This run uses the IHP SG13G2 PDK with a modified .lib file. The gates' delay, capacitance and power values were changed, so the results differ from those of the original IHP SG13G2. The other PDK files (.lef, .gds, wire RC) are unchanged.

$ cat config.mk
export PLATFORM = ihp-sg13g2
export DESIGN_NAME = pulse_train_gen
export DESIGN_NICKNAME = d
export VERILOG_FILES = /design/src/rtl/pulse_pkg.sv /design/src/rtl/pulse_channel.sv /design/src/rtl/pulse_train_gen.sv
export SDC_FILE = /design/constraint.sdc
export NUM_CORES = 1
export LEC_CHECK = 0
export ABC_AREA = 1
export BUFFER_PORTS_ARGS = -buffer_cell sg13g2_buf_2
export CAP_MARGIN = 20
export CORE_MARGIN = 24
export CORE_UTILIZATION = 50
export CTS_BUF_LIST = sg13g2_buf_4 sg13g2_buf_8 sg13g2_buf_16
export CTS_CLUSTER_SIZE = 6
export DETAILED_ROUTE_END_ITERATION = 16
export HOLD_SLACK_MARGIN = 0.03
export LIB_FILES = /design/modified/sg13g2_stdcell_typ_1p20V_25C.lib
export PLACE_DENSITY = 0.82
export SYNTH_ARGS = -nofsm -noshare
export SYNTH_HDL_FRONTEND = slang
export SYNTH_SLANG_ARGS = --single-unit
export TNS_END_PERCENT = 30
$ cat constraint.sdc
create_clock -name clock -period 2 [get_ports clock]
set_input_delay 0.4 -clock clock [delete_from_list [all_inputs] [get_ports clock]]
set_output_delay 0.4 -clock clock [all_outputs]
set_load 0.01 [all_outputs]
$ cat src/rtl/pulse_pkg.sv
// pulse_pkg: shared state encoding and mode constants for the pulse-train generator
package pulse_pkg;
    typedef enum logic [1:0] {
        IDLE = 2'd0,
        HIGH = 2'd1,
        LOW  = 2'd2
    } state_t;
    localparam logic MODE_ONESHOT = 1'b0;
    localparam logic MODE_CONT    = 1'b1;
endpackage

$ cat src/rtl/pulse_channel.sv
// pulse_channel: one independent pulse-train FSM with shadowed settings and registered outputs
module pulse_channel
    import pulse_pkg::*;
#(
    parameter int CNT_W = 8
) (
    input  logic             clock,
    input  logic             reset,
    input  logic             start,
    input  logic             stop,
    input  logic             mode,
    input  logic [CNT_W-1:0] high_len,
    input  logic [CNT_W-1:0] low_len,
    input  logic [CNT_W-1:0] count,
    output logic             signal,
    output logic             busy,
    output logic             done
);
    state_t           st;
    logic [CNT_W-1:0] ph, pc, hl, ll;
    logic             md;

    // A programmed width of 0 still yields one cycle in that phase
    function automatic logic [CNT_W-1:0] at_least_one(input logic [CNT_W-1:0] v);
        return (v == '0) ? CNT_W'(1) : v;
    endfunction

    always_ff @(posedge clock or posedge reset) begin
        if (reset) begin
            st     <= IDLE;
            ph     <= '0;
            pc     <= '0;
            hl     <= '0;
            ll     <= '0;
            md     <= MODE_ONESHOT;
            signal <= 1'b0;
            busy   <= 1'b0;
            done   <= 1'b0;
        end else begin
            done <= 1'b0;
            if (stop) begin
                st     <= IDLE;
                signal <= 1'b0;
                busy   <= 1'b0;
            end else begin
                case (st)
                    IDLE: if (start) begin
                        hl <= high_len;
                        ll <= low_len;
                        md <= mode;
                        pc <= count;
                        if (mode == MODE_ONESHOT && count == '0) begin
                            done <= 1'b1;
                        end else begin
                            st     <= HIGH;
                            signal <= 1'b1;
                            busy   <= 1'b1;
                            ph     <= at_least_one(high_len);
                        end
                    end
                    HIGH: if (ph == CNT_W'(1)) begin
                        signal <= 1'b0;
                        if (md == MODE_ONESHOT && pc == CNT_W'(1)) begin
                            st   <= IDLE;
                            busy <= 1'b0;
                            done <= 1'b1;
                        end else begin
                            st <= LOW;
                            ph <= at_least_one(ll);
                            pc <= (md == MODE_ONESHOT) ? pc - 1'b1 : pc;
                        end
                    end else begin
                        ph <= ph - 1'b1;
                    end
                    LOW: if (ph == CNT_W'(1)) begin
                        st     <= HIGH;
                        signal <= 1'b1;
                        ph     <= at_least_one(hl);
                    end else begin
                        ph <= ph - 1'b1;
                    end
                    default: st <= IDLE;
                endcase
            end
        end
    end
endmodule

$ cat src/rtl/pulse_train_gen.sv
// pulse_train_gen: multi-channel programmable pulse-train generator
module pulse_train_gen #(
    parameter int CHANNELS = 2,
    parameter int CNT_W    = 8
) (
    input  logic                      clock,
    input  logic                      reset,
    input  logic [CHANNELS-1:0]       start,
    input  logic [CHANNELS-1:0]       stop,
    input  logic [CHANNELS-1:0]       mode,
    input  logic [CHANNELS*CNT_W-1:0] high_len,
    input  logic [CHANNELS*CNT_W-1:0] low_len,
    input  logic [CHANNELS*CNT_W-1:0] count,
    output logic [CHANNELS-1:0]       signal,
    output logic [CHANNELS-1:0]       busy,
    output logic [CHANNELS-1:0]       done
);
    genvar i;
    for (i = 0; i < CHANNELS; i++) begin : g_ch
        pulse_channel #(.CNT_W(CNT_W)) u_ch (
            .clock    (clock),
            .reset    (reset),
            .start    (start[i]),
            .stop     (stop[i]),
            .mode     (mode[i]),
            .high_len (high_len[i*CNT_W +: CNT_W]),
            .low_len  (low_len[i*CNT_W +: CNT_W]),
            .count    (count[i*CNT_W +: CNT_W]),
            .signal   (signal[i]),
            .busy     (busy[i]),
            .done     (done[i])
        );
    end
endmodule

$ cat ihp-sg13g2_excerpts/config.mk
# From ihp-sg13g2/config.mk (excerpt)
# The design's config.mk overrides what is set with ?=.
export DONT_USE_CELLS += \
sg13g2_lgcp_1 \
sg13g2_sighold \
sg13g2_slgcp_1 \
sg13g2_dfrbp_2
export MIN_ROUTING_LAYER    ?= Metal2
export MAX_ROUTING_LAYER    ?= Metal5
$ cat ihp-sg13g2_excerpts/tech.lef
# From ihp-sg13g2/lef/sg13g2_tech.lef (excerpt)
LAYER Metal1
  TYPE ROUTING ;
  DIRECTION HORIZONTAL ;
  PITCH 0.42 ;
  WIDTH 0.16 ;
END Metal1
LAYER Metal2
  TYPE ROUTING ;
  DIRECTION VERTICAL ;
  PITCH 0.48 ;
  WIDTH 0.20 ;
END Metal2
LAYER Metal3
  TYPE ROUTING ;
  DIRECTION HORIZONTAL ;
  PITCH 0.42 ;
  WIDTH 0.20 ;
END Metal3
LAYER Metal4
  TYPE ROUTING ;
  DIRECTION VERTICAL ;
  PITCH 0.48 ;
  WIDTH 0.20 ;
END Metal4
LAYER Metal5
  TYPE ROUTING ;
  DIRECTION HORIZONTAL ;
  PITCH 0.42 ;
  WIDTH 0.20 ;
END Metal5
# From ihp-sg13g2/lef/sg13g2_stdcell.lef (excerpt)
SITE CoreSite
  CLASS CORE ;
  SIZE 0.48 BY 3.78 ;
END CoreSite
$ cat ihp-sg13g2_excerpts/setRC.tcl
# From ihp-sg13g2/setRC.tcl (excerpt)
# Resistance in kohm and capacitance in pF, per um of wire. Final timing uses extracted values instead.
set_layer_rc -layer Metal2 -resistance 2.53519E-03 -capacitance 1.69121E-04
set_layer_rc -layer Metal3 -resistance 1.54329E-03 -capacitance 1.82832E-04
set_layer_rc -layer Metal4 -resistance 6.31424E-04 -capacitance 1.66454E-04
set_layer_rc -layer Metal5 -resistance 6.84051E-04 -capacitance 8.57431E-05
set_wire_rc -signal -resistance 2.07259E-03 -capacitance 1.73072E-04
set_wire_rc -clock -resistance 2.48603E-03 -capacitance 1.44812E-04
$ cat ihp-sg13g2_excerpts/modified/cells.lib
/* modified .lib (not the original values) */
/* An excerpt, not the whole library; the values are the modified ones that the flow read. Cells:
   for some kinds of gate, the type with the most instances after synthesis of the first run. Some
   cells of the worst setup path after layout of the first run are included. Some of that path's
   arcs have their delay table, with only the index points near the path's slews and loads. The
   other tables are samples, cut to their first index points. Everything else is left out. */
/* /design/modified/sg13g2_stdcell_typ_1p20V_25C.lib (modified) */
library (sg13g2_stdcell_typ_1p20V_25C) {
  delay_model : table_lookup;
  capacitive_load_unit (1,pf);
  leakage_power_unit : "1pW";
  time_unit : "1ns";
  voltage_unit : "1V";
  nom_voltage : 1.2;
  power_lut_template (POWER_7x7ds1) {
    variable_1 : input_transition_time;
    variable_2 : total_output_net_capacitance;
  }
  lu_table_template (TIMING_DELAY_7x7ds1) {
    variable_1 : input_net_transition;
    variable_2 : total_output_net_capacitance;
  }
  power_lut_template (passive_POWER_7x1ds1) {
    variable_1 : input_transition_time;
  }
  cell (sg13g2_a21oi_1) {
    area : 9.072;
    cell_leakage_power : 105.319;
    pin (Y) {
      direction : "output";
      function : "!((A1*A2)+B1)";
      timing () {
        related_pin : "A1";
        timing_sense : negative_unate;
        timing_type : combinational;
        cell_rise (TIMING_DELAY_7x7ds1) {
          index_1 ("0.0186, 0.0966");
          index_2 ("0.001, 0.0234");
          values ( \
            "0.0408119, 0.155472", \
            "0.0632036, 0.183711" \
          );
        }
      }
    }
    pin (A1) {
      direction : "input";
      capacitance : 0.00337559;
      rise_capacitance : 0.00334423;
      fall_capacitance : 0.00340695;
    }
    pin (A2) {
      direction : "input";
      capacitance : 0.00341543;
      rise_capacitance : 0.00346732;
      fall_capacitance : 0.00336354;
    }
    pin (B1) {
      direction : "input";
      capacitance : 0.00322368;
      rise_capacitance : 0.00330266;
      fall_capacitance : 0.00314472;
    }
  }
  cell (sg13g2_and2_1) {
    area : 9.072;
    cell_leakage_power : 88.0704;
    pin (X) {
      direction : "output";
      function : "(A*B)";
      timing () {
        related_pin : "A";
        timing_sense : positive_unate;
        timing_type : combinational;
        cell_rise (TIMING_DELAY_7x7ds1) {
          index_1 ("0.0186, 0.0966, 0.174");
          index_2 ("0.001, 0.0234, 0.039");
          values ( \
            "0.053038, 0.108066, 0.143028", \
            "0.0787898, 0.134596, 0.169498", \
            "0.0956888, 0.152156, 0.187238" \
          );
        }
      }
    }
    pin (A) {
      direction : "input";
      capacitance : 0.00261884;
      rise_capacitance : 0.0026207;
      fall_capacitance : 0.00261696;
    }
    pin (B) {
      direction : "input";
      capacitance : 0.0026122;
      rise_capacitance : 0.00266718;
      fall_capacitance : 0.00255722;
    }
  }
  cell (sg13g2_buf_2) {
    area : 9.072;
    pin (X) {
      direction : "output";
      function : "A";
      timing () {
        related_pin : "A";
        timing_sense : positive_unate;
        timing_type : combinational;
        cell_rise (TIMING_DELAY_7x7ds1) {
          index_1 ("0.0186, 0.0966");
          index_2 ("0.001, 0.0468");
          values ( \
            "0.0358837, 0.0807693", \
            "0.0598454, 0.105423" \
          );
        }
      }
    }
    pin (A) {
      direction : "input";
      capacitance : 0.00251449;
      rise_capacitance : 0.00255648;
      fall_capacitance : 0.0024725;
    }
  }
  cell (sg13g2_buf_8) {
    area : 23.5872;
    cell_leakage_power : 547.225;
    pin (X) {
      direction : "output";
      function : "A";
    }
    pin (A) {
      direction : "input";
      capacitance : 0.00822315;
      rise_capacitance : 0.0083605;
      fall_capacitance : 0.00808581;
    }
  }
  cell (sg13g2_dfrbpq_1) {
    area : 48.9888;
    cell_leakage_power : 617.724;
    pin (Q) {
      direction : "output";
      function : "IQ";
      timing () {
        related_pin : "CLK";
        timing_sense : non_unate;
        timing_type : rising_edge;
        cell_rise (TIMING_DELAY_7x7ds1) {
          index_1 ("0.0186, 0.0966");
          index_2 ("0.001, 0.0234");
          values ( \
            "0.132865, 0.188323", \
            "0.164801, 0.220747" \
          );
        }
      }
    }
    pin (CLK) {
      direction : "input";
      capacitance : 0.00382216;
      rise_capacitance : 0.0040977;
      fall_capacitance : 0.00350069;
      internal_power () {
        rise_power (passive_POWER_7x1ds1) {
          index_1 ("0.0186, 0.0966, 0.174");
          values ( \
            "0.0132562, 0.0127926, 0.0128243" \
          );
        }
      }
    }
    pin (D) {
      direction : "input";
      capacitance : 0.00195908;
      rise_capacitance : 0.00194515;
      fall_capacitance : 0.00197301;
    }
    pin (RESET_B) {
      direction : "input";
      capacitance : 0.00701959;
      rise_capacitance : 0.00703329;
      fall_capacitance : 0.00700816;
    }
    ff (IQ,IQN) {
      clear : "RESET_B'";
      clocked_on : "CLK";
      next_state : "D";
    }
  }
  cell (sg13g2_inv_1) {
    area : 5.4432;
    cell_leakage_power : 88.2045;
    pin (Y) {
      direction : "output";
      function : "!(A)";
      timing () {
        related_pin : "A";
        timing_sense : negative_unate;
        timing_type : combinational;
        cell_rise (TIMING_DELAY_7x7ds1) {
          index_1 ("0.0186, 0.0966");
          index_2 ("0.001, 0.0234, 0.039");
          values ( \
            "0.0111049, 0.0458443, 0.069194", \
            "0.02151, 0.0687847, 0.0930647" \
          );
        }
      }
      internal_power () {
        related_pin : "A";
        rise_power (POWER_7x7ds1) {
          index_1 ("0.0186, 0.0966, 0.174");
          index_2 ("0.001, 0.0234");
          values ( \
            "0.00215609, 0.00277259", \
            "0.00215545, 0.00242941", \
            "0.00241599, 0.00235031" \
          );
        }
      }
    }
    pin (A) {
      direction : "input";
      capacitance : 0.00341227;
      rise_capacitance : 0.00347385;
      fall_capacitance : 0.00335069;
    }
  }
  cell (sg13g2_mux2_1) {
    area : 18.144;
    cell_leakage_power : 300.534;
    pin (X) {
      direction : "output";
      function : "(!S*A0)+(S*A1)";
      timing () {
        related_pin : "A0";
        timing_sense : positive_unate;
        timing_type : combinational;
        cell_rise (TIMING_DELAY_7x7ds1) {
          index_1 ("0.0186, 0.0966, 0.174");
          index_2 ("0.001, 0.0234");
          values ( \
            "0.0723191, 0.136964", \
            "0.104828, 0.169777", \
            "0.12695, 0.192716" \
          );
        }
      }
    }
    pin (A0) {
      direction : "input";
      capacitance : 0.00300299;
      rise_capacitance : 0.00304885;
      fall_capacitance : 0.00295713;
    }
    pin (A1) {
      direction : "input";
      capacitance : 0.00311538;
      rise_capacitance : 0.00316105;
      fall_capacitance : 0.00306971;
    }
    pin (S) {
      direction : "input";
      capacitance : 0.00545433;
      rise_capacitance : 0.00550432;
      fall_capacitance : 0.00540435;
    }
  }
  cell (sg13g2_nand2_1) {
    area : 7.2576;
    cell_leakage_power : 111.306;
    pin (Y) {
      direction : "output";
      function : "!(A*B)";
      timing () {
        related_pin : "A";
        timing_sense : negative_unate;
        timing_type : combinational;
        cell_rise (TIMING_DELAY_7x7ds1) {
          index_1 ("0.0186, 0.0966, 0.174");
          index_2 ("0.001, 0.0234");
          values ( \
            "0.0115862, 0.0442988", \
            "0.0222899, 0.0660516", \
            "0.0276314, 0.0832871" \
          );
        }
      }
      internal_power () {
        related_pin : "B";
        rise_power (POWER_7x7ds1) {
          index_1 ("0.0186, 0.0966, 0.174");
          index_2 ("0.001, 0.0234");
          values ( \
            "0.00230178, 0.00247588", \
            "0.00212177, 0.00231524", \
            "0.00225905, 0.00224248" \
          );
        }
      }
    }
    pin (A) {
      direction : "input";
      capacitance : 0.00297251;
      rise_capacitance : 0.00301547;
      fall_capacitance : 0.00292955;
    }
    pin (B) {
      direction : "input";
      capacitance : 0.00306746;
      rise_capacitance : 0.00318891;
      fall_capacitance : 0.00294601;
    }
  }
  cell (sg13g2_nor2_1) {
    area : 7.2576;
    cell_leakage_power : 54.7295;
    pin (Y) {
      direction : "output";
      function : "!(A+B)";
      timing () {
        related_pin : "A";
        timing_sense : negative_unate;
        timing_type : combinational;
        cell_rise (TIMING_DELAY_7x7ds1) {
          index_1 ("0.0186, 0.0966");
          index_2 ("0.001, 0.0234, 0.039");
          values ( \
            "0.0293635, 0.121042, 0.183887", \
            "0.0459274, 0.142828, 0.205885" \
          );
        }
      }
    }
    pin (A) {
      direction : "input";
      capacitance : 0.00297987;
      rise_capacitance : 0.00295194;
      fall_capacitance : 0.0030078;
    }
    pin (B) {
      direction : "input";
      capacitance : 0.00286068;
      rise_capacitance : 0.00293291;
      fall_capacitance : 0.00278843;
    }
  }
  cell (sg13g2_o21ai_1) {
    area : 9.072;
    cell_leakage_power : 106.378;
    pin (Y) {
      direction : "output";
      function : "!((A1+A2)*B1)";
      timing () {
        related_pin : "A1";
        timing_sense : negative_unate;
        timing_type : combinational;
        cell_rise (TIMING_DELAY_7x7ds1) {
          index_1 ("0.0186, 0.0966");
          index_2 ("0.001, 0.0234");
          values ( \
            "0.0655047, 0.219154", \
            "0.0934413, 0.250911" \
          );
        }
      }
    }
    pin (A1) {
      direction : "input";
      capacitance : 0.00468645;
      rise_capacitance : 0.00481521;
      fall_capacitance : 0.0045577;
    }
    pin (A2) {
      direction : "input";
      capacitance : 0.00464343;
      rise_capacitance : 0.00490328;
      fall_capacitance : 0.00438359;
    }
    pin (B1) {
      direction : "input";
      capacitance : 0.00446139;
      rise_capacitance : 0.00458647;
      fall_capacitance : 0.0043363;
    }
  }
  cell (sg13g2_xnor2_1) {
    area : 14.5152;
    cell_leakage_power : 237.616;
    pin (Y) {
      direction : "output";
      function : "!(A^B)";
      timing () {
        related_pin : "A";
        timing_sense : non_unate;
        timing_type : combinational;
        cell_rise (TIMING_DELAY_7x7ds1) {
          index_1 ("0.0186, 0.0966, 0.174");
          index_2 ("0.001, 0.0234");
          values ( \
            "0.0402531, 0.137947", \
            "0.060634, 0.161751", \
            "0.0732949, 0.182312" \
          );
        }
      }
    }
    pin (A) {
      direction : "input";
      capacitance : 0.00736454;
      rise_capacitance : 0.00740802;
      fall_capacitance : 0.00732107;
    }
    pin (B) {
      direction : "input";
      capacitance : 0.00666569;
      rise_capacitance : 0.00669359;
      fall_capacitance : 0.00663778;
    }
  }
}
Results with the modified .lib:
* The excerpt's cells in the synthesized netlist of the first run
** Instances and area
- nand2_1 :: number 282, area 2046.6 um2
- inv_1 :: number 80, area 435.5 um2
- dfrbpq_1 :: number 76, area 3723.1 um2
- o21ai_1 :: number 29, area 263.1 um2
- nor2_1 :: number 25, area 181.4 um2
- mux2_1 :: number 21, area 381.0 um2
- buf_8 :: number 11, area 259.5 um2
- xnor2_1 :: number 3, area 43.5 um2
- a21oi_1 :: number 3, area 27.2 um2
- and2_1 :: number 1, area 9.1 um2
- other types (19) :: number 195, area 1995.8 um2
- total :: number 726, area 9365.9 um2

* Worst setup path after layout of the first run, arc by arc
Loads are pin plus wire capacitance. Wire resistance can move a delay away from a plain table lookup.
** Start of the path
- Path kind :: register to output
- Launch clock arrival :: 0.2677 ns
** Arc by arc
- dfrbpq_1 :: pins CLK->Q, edge in and out rise->rise, wire delay to the input 0.0000 ns, input transition 0.0198 ns, fanout 2, output load 0.0093 pF, arc delay 0.1538 ns, arrival at the output 0.4215 ns
- buf_2 :: pins A->X, edge in and out rise->rise, wire delay to the input 0.0001 ns, input transition 0.0403 ns, fanout 1, output load 0.0126 pF, arc delay 0.0539 ns, arrival at the output 0.4756 ns
** End of the path
- Data arrival time :: 0.4758 ns
- Data required time :: 1.6000 ns
- Path slack :: 1.1242 ns

Results with the modified .lib:
==> results.md, run 1 <==
- FF+latch count, synth: 76
- Die area: 34200 µm²
- Cell Chain, Critical Path: buf_2
- Switching Power: 2.46 mW
- Setup Skew: 7.25 ps
- Post-CTS Setup Inserts: 0
- # Taps: 0
- Clock share of power: 0.200
- GRT Total Usage: 0.0695
- Clock Sinks: 76
- Int Pwr: 6.02 mW
- Ranking of synthesized cells by area: dfrbpq_1, nand2_1, nand3_1, inv_1, mux2_1
- Fillers: 1055
- Max Fclk: 1.14 GHz
- Post-place instance area: 9670 µm²
- HPWL Detailed: 13200 µm
- Startpoint Class: flip-flop
- Syn avg cell area: 12.9 µm²
- Area delta synth->final: 11.7%
- IO Count: 62
- Hold Crit Class: reg2reg
- DRT antenna net count: 0
- Placeable Area: 18100 µm²
- Worst relative slew slack: 0.914
- CP arrival: 480 ps
- Num CTS Buffers: 17
- Clock transition at path regs: 20 ps
- Post-CTS resize count: 0
- Max-fanout violation count: 1
- CP Class: reg2out
- Power share of the combinational group: 0.320
- Crit path largest cell delay: 150 ps
- Cell area after layout: 10500 µm²
- RSZ-0062 raised after global routing: false
- Flop pwr share: 0.480
- DR WL Metal3: 7470 µm
- CTS H-tree lvls: 4
- Std-Cell Rows: 35
- Final worst path period share: 0.438
- Final non-filler cell total: 811
- Final Hold Fails: 0
- Total number of vias: 4559
- Gpl congestion: 0.512
- Min Tclk post-route: 876 ps
- Failing checks: max-fanout violations
- Initial antenna violation count: 0
- Iteration-0 DRC Markers: 147
- Max-capacitance violation count: 0
- Worst EP required: 1600 ps
- Outcome: finished, violations left
- Vias in the first global route: 4700
- Synth Warn #: 1
- Switching Fraction: 0.290
- Syn Nets: 782
- Setup TNS: 0 ps
- Mapped Area: 9370 µm²
- CP bufs+invs: 1
- Post-synth top area share: 0.398
- Mapped Cells: 726
- Placed Cells: 790
- Nets: 865
- Leakage power: 416 nW
- CTS tree: built
- Share of layout cells above drive strength 1: 0.186
- Yosys top cell by area: dfrbpq_1
- CP max FO: 2
- CTS Buffer Depth: 2
- Power Density: 810 nW/µm²
- Detailed Route WL: 16700 µm
- CTS root buf: buf_4
- Yosys cell types: 29
- Worst slew pin tran: 215 ps
- GRT overflow: 0
- Horiz. Die Dim: 185 µm
- Hold slack final: 210 ps
- Delay-heaviest family, CP: flip-flops
- CP endpoint kind: output port
- Remaining DRCs: 0
- # setup viols final: 0
- Critical path's slowest cell: dfrbpq_1
- Pins over their slew limit: 0
- Die height: 185 µm
- Wire length on Metal2: 8830 µm
- Hold-fix buffers at CTS: 0
- Pre-antenna DRT Iters: 4
- Vias per cell: 5.62
- First-pass GRT wire length: 28000 µm
- Sequential element share of the synthesized area: 0.398
- Total power: 8.47 mW
- Largest net degree at the start of global routing: 17
- Worst IR Drop VDD: 21.1 mV
- Routed wl Metal4: 439 µm
- Post-DR wirelength/cell: 20.6 µm
- Initial Util: 0.517
- IO Port Bufs: 61
- Skew-Pair Late Insertion Delay: 270 ps
- # diodes: 0
through the flow:
step | utilization | setup WS (ps)
2_1_floorplan | - | 463
3_3_place_gp | 0.534 | 947
3_5_place_dp | 0.534 | 925
4_1_cts | 0.578 | 1100
5_1_grt | 0.578 | 1040
6_report | 0.578 | 1120
layout by cell type (no fill, tap or decap), types with 10 or more instances in the layout:
cell,synthesis,layout
nand2_2,32,32
nor2_1,25,25
nand4_1,10,10
buf_16,1,16
mux2_1,21,21
dfrbpq_1,76,76
inv_2,12,12
inv_1,80,80
nand3_1,60,60
nand2b_1,27,27
nor2_2,15,15
buf_2,0,61
nand2_1,282,282
buf_1,6,29
o21ai_1,29,29
worst paths after layout:
check                                   startpoint                  to  slack [ps]  depth (start not counted)
max in group asynchronous                    reset  g_ch[0].u_ch.ll[4]        1260                          4
min in group asynchronous                    reset  g_ch[0].u_ch.pc[7]         350                          2
worst max-delay path             g_ch[1].u_ch.busy             busy[1]        1120                          1
worst min register to register   g_ch[0].u_ch.busy   g_ch[0].u_ch.busy         210                          2
worst min-delay path             g_ch[0].u_ch.busy   g_ch[0].u_ch.busy         210                          2
worst max register to register  g_ch[1].u_ch.st[1]  g_ch[1].u_ch.ll[7]        1130                          5
area by class of cell:
| type | instances | area, µm² | area share |
|---|---|---|---|
| Multi-Input combinational cell | 525 | 4570 | 0.436 |
| Inverter | 99 | 613 | 0.0586 |
| Sequential cell | 76 | 3720 | 0.356 |
| Timing Repair Buffer | 90 | 764 | 0.0730 |
| Clock buffer | 21 | 798 | 0.0763 |
cells by family after synthesis:
group                     share of synthesized area
muxes                                        0.0407
DFF                                           0.398
AOI/OAI and AO/OA                            0.0349
buffers and inverters                         0.115
and+or+nand+nor                               0.407
xor gates and xnor gates                    0.00465
power groups by stage:
stage	Clock, mW	Sequential [mW]	Combinational (mW)
after detailed placement	0	4.08	2.68
after global placement	0	4.07	2.63
final	1.69	4.07	2.71
after floorplan	0	3.91	2.52
after CTS	1.72	4.07	2.71
after global routing	1.78	4.15	3.05
layer usage:
layer	global-route usage	vias to the layer above	part of all wire
Metal5	0	-	0
Metal4	0.000530	0	0.026
Metal3	0.111	97	0.45
Metal2	0.173	1994	0.53
Metal1	-	2468	-
synthesized netlist by cell type:
cell        n
a21o_1      2
a21oi_1     3
a22oi_1     1
and2_1      1
buf_1       6
buf_16      1
buf_4       8
buf_8      11
dfrbpq_1   76
inv_1      80
inv_2      12
inv_4       5
inv_8       2
mux2_1     21
nand2_1   282
nand2_2    32
nand2b_1   27
nand2b_2    2
nand3_1    60
nand3b_1    5
nand4_1    10
nor2_1     25
nor2_2     15
nor2b_1     1
nor3_1      3
nor3_2      1
nor4_1      2
o21ai_1    29
xnor2_1     3
state kept, by name, indices dropped and copies added (netlist names), 4 cells and up:
| register | cells |
|---|---|
| g_ch.u_ch.hl | 16 |
| g_ch.u_ch.ll | 16 |
| g_ch.u_ch.pc | 16 |
| g_ch.u_ch.ph | 16 |
| g_ch.u_ch.st | 4 |
Power figures use the tool's default switching activity.
==> run 2, diff against run 1 <==
PLACE_DENSITY = 0.84   (was 0.82)
clock period = 0.8 ns   (was 2 ns; I/O delays follow)
Results with the modified .lib:
==> results.md, run 2 (same netlist as run 1, synthesis figures left out) <==
- Post-DR wirelength/cell: 19.7 µm
- CTS root buf: buf_4
- Die area: 34200 µm²
- Worst relative slew slack: 0.917
- Min Tclk post-route: 717 ps
- R2R depth: 9
- GRT overflow: 0
- IO Port Bufs: 61
- Iteration-0 DRC Markers: 164
- Switching Power: 6.13 mW
- Remaining DRCs: 0
- Clock transition at path regs: 20 ps
- Std-Cell Rows: 35
- Detailed Route WL: 16700 µm
- Startpoint Class: flip-flop
- # setup viols final: 0
- Flop pwr share: 0.471
- Int Pwr: 15.2 mW
- IO Count: 62
- Flop-to-flop setup slack: 80 ps
- Worst R2R Start: g_ch[1].u_ch.ph[4]
- DRT antenna net count: 0
- Outcome: finished, violations left
- Setup Skew: 6.40 ps
- Worst r2r dst: g_ch[1].u_ch.pc[0]
- # Taps: 0
- Finished Core Util: 0.605
- Placeable Area: 18100 µm²
- Worst slew pin tran: 209 ps
- Final Hold Fails: 0
- Power share of the combinational group: 0.333
- Horiz. Die Dim: 185 µm
- CTS tree: built
- Worst EP required: 970 ps
- GRT Total Usage: 0.0700
- RSZ-0062 raised after global routing: false
- Vias in the first global route: 4701
- Initial antenna violation count: 0
- Crit. Startpoint: g_ch[1].u_ch.ph[4]
- Die height: 185 µm
- Clock Sinks: 76
- Pre-antenna DRT Iters: 4
- Worst Setup EP: g_ch[1].u_ch.pc[0]
- Largest net degree at the start of global routing: 17
- Final worst path period share: 0.896
- First-pass GRT wire length: 27700 µm
- CP arrival: 890 ps
- Initial Util: 0.517
- Max-capacitance violation count: 0
- Failing checks: max-fanout violations
- HPWL Detailed: 13200 µm
- CTS Buffer Depth: 2
- CP Class: reg2reg
- Leakage power: 409 nW
- Area delta synth->final: 16.9%
- Num CTS Buffers: 17
- CTS H-tree lvls: 4
- Gpl congestion: 0.516
- Most frequent cells in the layout: nand2_1, inv_1, dfrbpq_1
- Most common cell after layout, fill and taps aside: nand2_1
- Total number of vias: 4636
- Hold Crit Class: in2async
- Pins over their slew limit: 0
- Max-fanout violation count: 1
- Skew-Pair Late Insertion Delay: 270 ps
- CP max FO: 6
- Worst IR Drop VDD: 38.1 mV
- Setup TNS: 0 ps
- Share of layout cells above drive strength 1: 0.192
- # diodes: 0
- Nets: 903
- Switching Fraction: 0.288
- Vias per cell: 5.46
- Power Density: 1950 nW/µm²
- Post-CTS Setup Inserts: 0
- CP endpoint kind: flip-flop
- Clock share of power: 0.196
- Max Fclk: 1.40 GHz
-- run 2: changes by cell type in the layout (fill, tap and decap cells not counted), sizes merged --
cell         previous run  this run
buf                   111       129
dlygate4sd3             0        20
-- run 2: per-stage QoR --
step	instances	hold WS, ps	worst slack (ps)	cell area (µm²)	power (mW)
CTS	844	33.4	46.6	10900	21.4
global placement	808	204	77.3	9820	16.9
global route	849	31.2	4.72	11000	22.6
floorplan	726	196	185	9370	16.1
detailed placement	808	206	47.2	9820	17.0
finish	849	45.4	83.2	11000	21.3
-- run 2: power by group through the flow --
| stage | Combinational [mW] | Clock [mW] | Sequential, mW |
|---|---|---|---|
| 2_1_floorplan | 6.30 | 0 | 9.77 |
| 3_3_place_gp | 6.82 | 0 | 10.0 |
| 3_5_place_dp | 6.94 | 0 | 10.1 |
| 4_1_cts | 7.05 | 4.26 | 10.1 |
| 5_1_grt | 7.97 | 4.42 | 10.2 |
| 6_report | 7.09 | 4.18 | 10.0 |
-- run 2: worst min path at each step --
stage                                      to  slack, ps  cells after the start
after CTS                  g_ch[1].u_ch.ll[7]         30                      2
final                      g_ch[0].u_ch.ph[3]         50                      2
after global placement      g_ch[0].u_ch.busy        200                      2
after detailed placement  g_ch[0].u_ch.signal        210                      2
after global routing       g_ch[0].u_ch.ph[3]         30                      2
after floorplan             g_ch[1].u_ch.busy        200                      2
-- run 2: what timing repair did --
| action | CTS | global route |
|---|---|---|
| endpoints found under the hold margin | 16 | 5 |
| setup endpoints to repair | 0 | 4 |
| gates resized for setup | 0 | 1 |
| hold buffers | 15 | 5 |
-- run 2: critical path, stage by stage (launching register included) --
cell      delay [ps]
dfrbpq_1         170
nor2_2            60
nand2_1           30
nor2_2            50
nand3_1           40
nand2b_1          20
nand3_1          130
buf_1             90
nand2_1           20
nand2_1           20
-- run 2: layer usage --
metal	part of all wire	vias to the layer above	GRT usage	wire length [µm]
Metal5	0	-	0	0
Metal4	0.032	0	0.000530	542
Metal3	0.45	99	0.114	7570
Metal2	0.52	2001	0.172	8640
Metal1	-	2536	-	-
-- run 2: layout make-up --
cell class	count	area, µm²
Sequential cell	76	3720
Clock buffer	21	798
Inverter	99	619
Timing Repair Buffer	128	1250
Multi-Input combinational cell	525	4570
Fill cell	987	7150
==> run 3, diff against run 2 <==
ABC_AREA = not set   (was 1)
CORE_UTILIZATION = 54   (was 50)
PLACE_DENSITY = 0.9   (was 0.84)
REMOVE_ABC_BUFFERS = 1   (was not set)
Results with the modified .lib:
==> results.md, run 3 <==
- Post-synth top area share: 0.421
- Initial Util: 0.555
- Sequential standard cell area: 3740 µm²
- CTS Buffer Depth: 2
- Largest net degree at the start of global routing: 17
- Worst EP required: 970 ps
- Share of layout cells above drive strength 1: 0.251
- Power Density: 1320 nW/µm²
- Clock Sinks: 76
- Vias per cell: 6.91
- Max-capacitance violation count: 0
- CTS tree: built
- Syn avg cell area: 15.5 µm²
- Flop-to-flop setup slack: -130 ps
- Hold Crit Class: in2reg
- Setup Skew: 10.3 ps
- Most frequent cells in the layout: buf_1, buf_2, dfrbpq_1
- Multi-input logic area: 4610 µm²
- Worst R2R Start: g_ch[0].u_ch.ph[6]
- Yosys top cell by area: dfrbpq_1
- Gpl congestion: 0.507
- Leakage power: 288 nW
- Mapped Area: 8850 µm²
- Die height: 176 µm
- Max Fclk: 1.07 GHz
- Sequential element share of the synthesized area: 0.421
- Vias in the first global route: 5304
- CP arrival: 1100 ps
- Post-DR wirelength/cell: 29.0 µm
- Ranking of synthesized cells by area: dfrbpq_1, mux2_1, o21ai_1, a21oi_1, a22oi_1
- CP Class: reg2reg
- GRT Total Usage: 0.101
- Hold Crit Depth: 2
- Placeable Area: 15900 µm²
- Most common cell in the netlist: dfrbpq_1
- CP max FO: 4
- Skew-Pair Late Insertion Delay: 280 ps
- Num CTS Buffers: 17
- IO Count: 62
- Min Tclk post-route: 931 ps
- CTS root buf: buf_4
- Worst relative slew slack: 0.916
- Pre-antenna DRT Iters: 5
- Final Hold Fails: 0
- Synth Warn #: 1
- Initial antenna violation count: 0
- Clock transition at path regs: 20 ps
- IO Port Bufs: 61
- Iteration-0 DRC Markers: 525
- RSZ-0062 raised after global routing: true
- Worst r2r dst: g_ch[0].u_ch.st[1]
- HP Start: low_len[9]
- Mapped Cells: 571
- Area delta synth->final: 36.0%
- FF+latch count, synth: 76
- # setup viols final: 42
- Outcome: finished, violations left
- Final worst path period share: 1.16
- # diodes: 0
- Yosys cell types: 35
- Synth Flop Type: dfrbpq_1
- Nets: 876
- Horiz. Die Dim: 176 µm
- # Taps: 0
- Worst IR Drop VDD: 18.1 mV
- Failing checks: max-fanout violations, negative setup slack
- Worst slew pin tran: 210 ps
- CTS H-tree lvls: 4
- HPWL Detailed: 16500 µm
- Worst Slack Setup Final: -131 ps
- R2R depth: 7
- Total power: 15.9 mW
- Remaining DRCs: 0
- Dpl ws: -124 ps
- Std-Cell Rows: 33
- Most instantiated cells after synthesis: dfrbpq_1, o21ai_1, mux2_1, inv_1
- Detailed Route WL: 23800 µm
- Startpoint Class: flip-flop
- Fillers: 598
- CP endpoint kind: flip-flop
- Finished Core Util: 0.756
- Pins over their slew limit: 0
- Die area: 31000 µm²
- Max-fanout violation count: 1
- Most common cell after layout, fill and taps aside: buf_1
- Hold EP: g_ch[1].u_ch.ll[1]
- GRT overflow: 0
- First-pass GRT wire length: 36100 µm
- DRT antenna net count: 0
- Total number of vias: 5679
-- run 3: cell count changes after synthesis, sizes merged, moves of 16 or more --
cell / delta
nor3: +20
a21oi: +32
a221oi: +17
nand2: -293
inv: -65
mux2: +18
nor4: +18
nand3: -34
a22oi: +25
and2: +16
o21ai: +27
buf: +29
-- run 3: per-layer routing --
layer	global-route usage	routed length, µm
Metal2	0.280	12100
Metal3	0.132	8790
Metal4	0.0103	2880
Metal5	0	66
-- run 3: through the flow --
stage,TNS (ps),cell area [µm²],cells,hold slack [ps]
finish,-3190,12000,822,39.4
CTS,-1270,11800,810,32.2
global placement,-1700,10500,760,233
global route,-4830,12000,822,30.4
detailed placement,-3450,10500,760,251
floorplan,-81250,8310,516,203
-- run 3: final cells by class --
| cell class | count | area share |
|---|---|---|
| Inverter | 34 | 0.0154 |
| Sequential cell | 76 | 0.311 |
| Multi-Input combinational cell | 406 | 0.383 |
| Timing Repair Buffer | 285 | 0.224 |
| Clock buffer | 21 | 0.0663 |
-- run 3: cell families after synthesis --
kind of cell | share of synthesized area
AOI/OAI and AO/OA | 0.179
xor gates and xnor gates | 0.00656
buffers and inverters | 0.0818
DFF | 0.421
muxes | 0.0800
and+or+nand+nor | 0.231
-- run 3: power breakdown --
part | switching (mW) | total [mW] | internal [mW]
Clock | 1.45 | 4.27 | 2.83
Sequential | 0.468 | 8.05 | 7.58
Combinational | 1.72 | 3.56 | 1.83
Total | 3.64 | 15.9 | 12.2
-- run 3: how the worst max path moves through the flow --
stage,cells past startpoint,from,slack (ps),to
3_3_place_gp,6,g_ch[0].u_ch.ph[2],-80,g_ch[0].u_ch.ph[3]
4_1_cts,8,g_ch[1].u_ch.ph[6],-90,g_ch[1].u_ch.ph[7]
3_5_place_dp,6,g_ch[0].u_ch.ph[4],-120,g_ch[0].u_ch.ph[3]
2_1_floorplan,3,g_ch[1].u_ch.st[1],-1050,g_ch[1].u_ch.pc[0]
6_report,7,g_ch[0].u_ch.ph[6],-130,g_ch[0].u_ch.st[1]
5_1_grt,7,g_ch[0].u_ch.ph[6],-170,g_ch[0].u_ch.st[1]
-- run 3: repair_timing --
item / in CTS / in global routing
pin swaps: 55 / 29
gates resized for setup: 42 / 28
setup buffers: 23 / 11
endpoints found under the setup margin: 51 / 46
hold buffers: 6 / 5
hold endpoints to repair: 6 / 5
-- run 3: critical path, cell delays in order, from the launching register on --
cell	delay, ps
dfrbpq_2	150
buf_2	50
nor4_2	130
nand3_1	100
o21ai_1	190
a21oi_2	110
buf_1	50
nor3_2	40
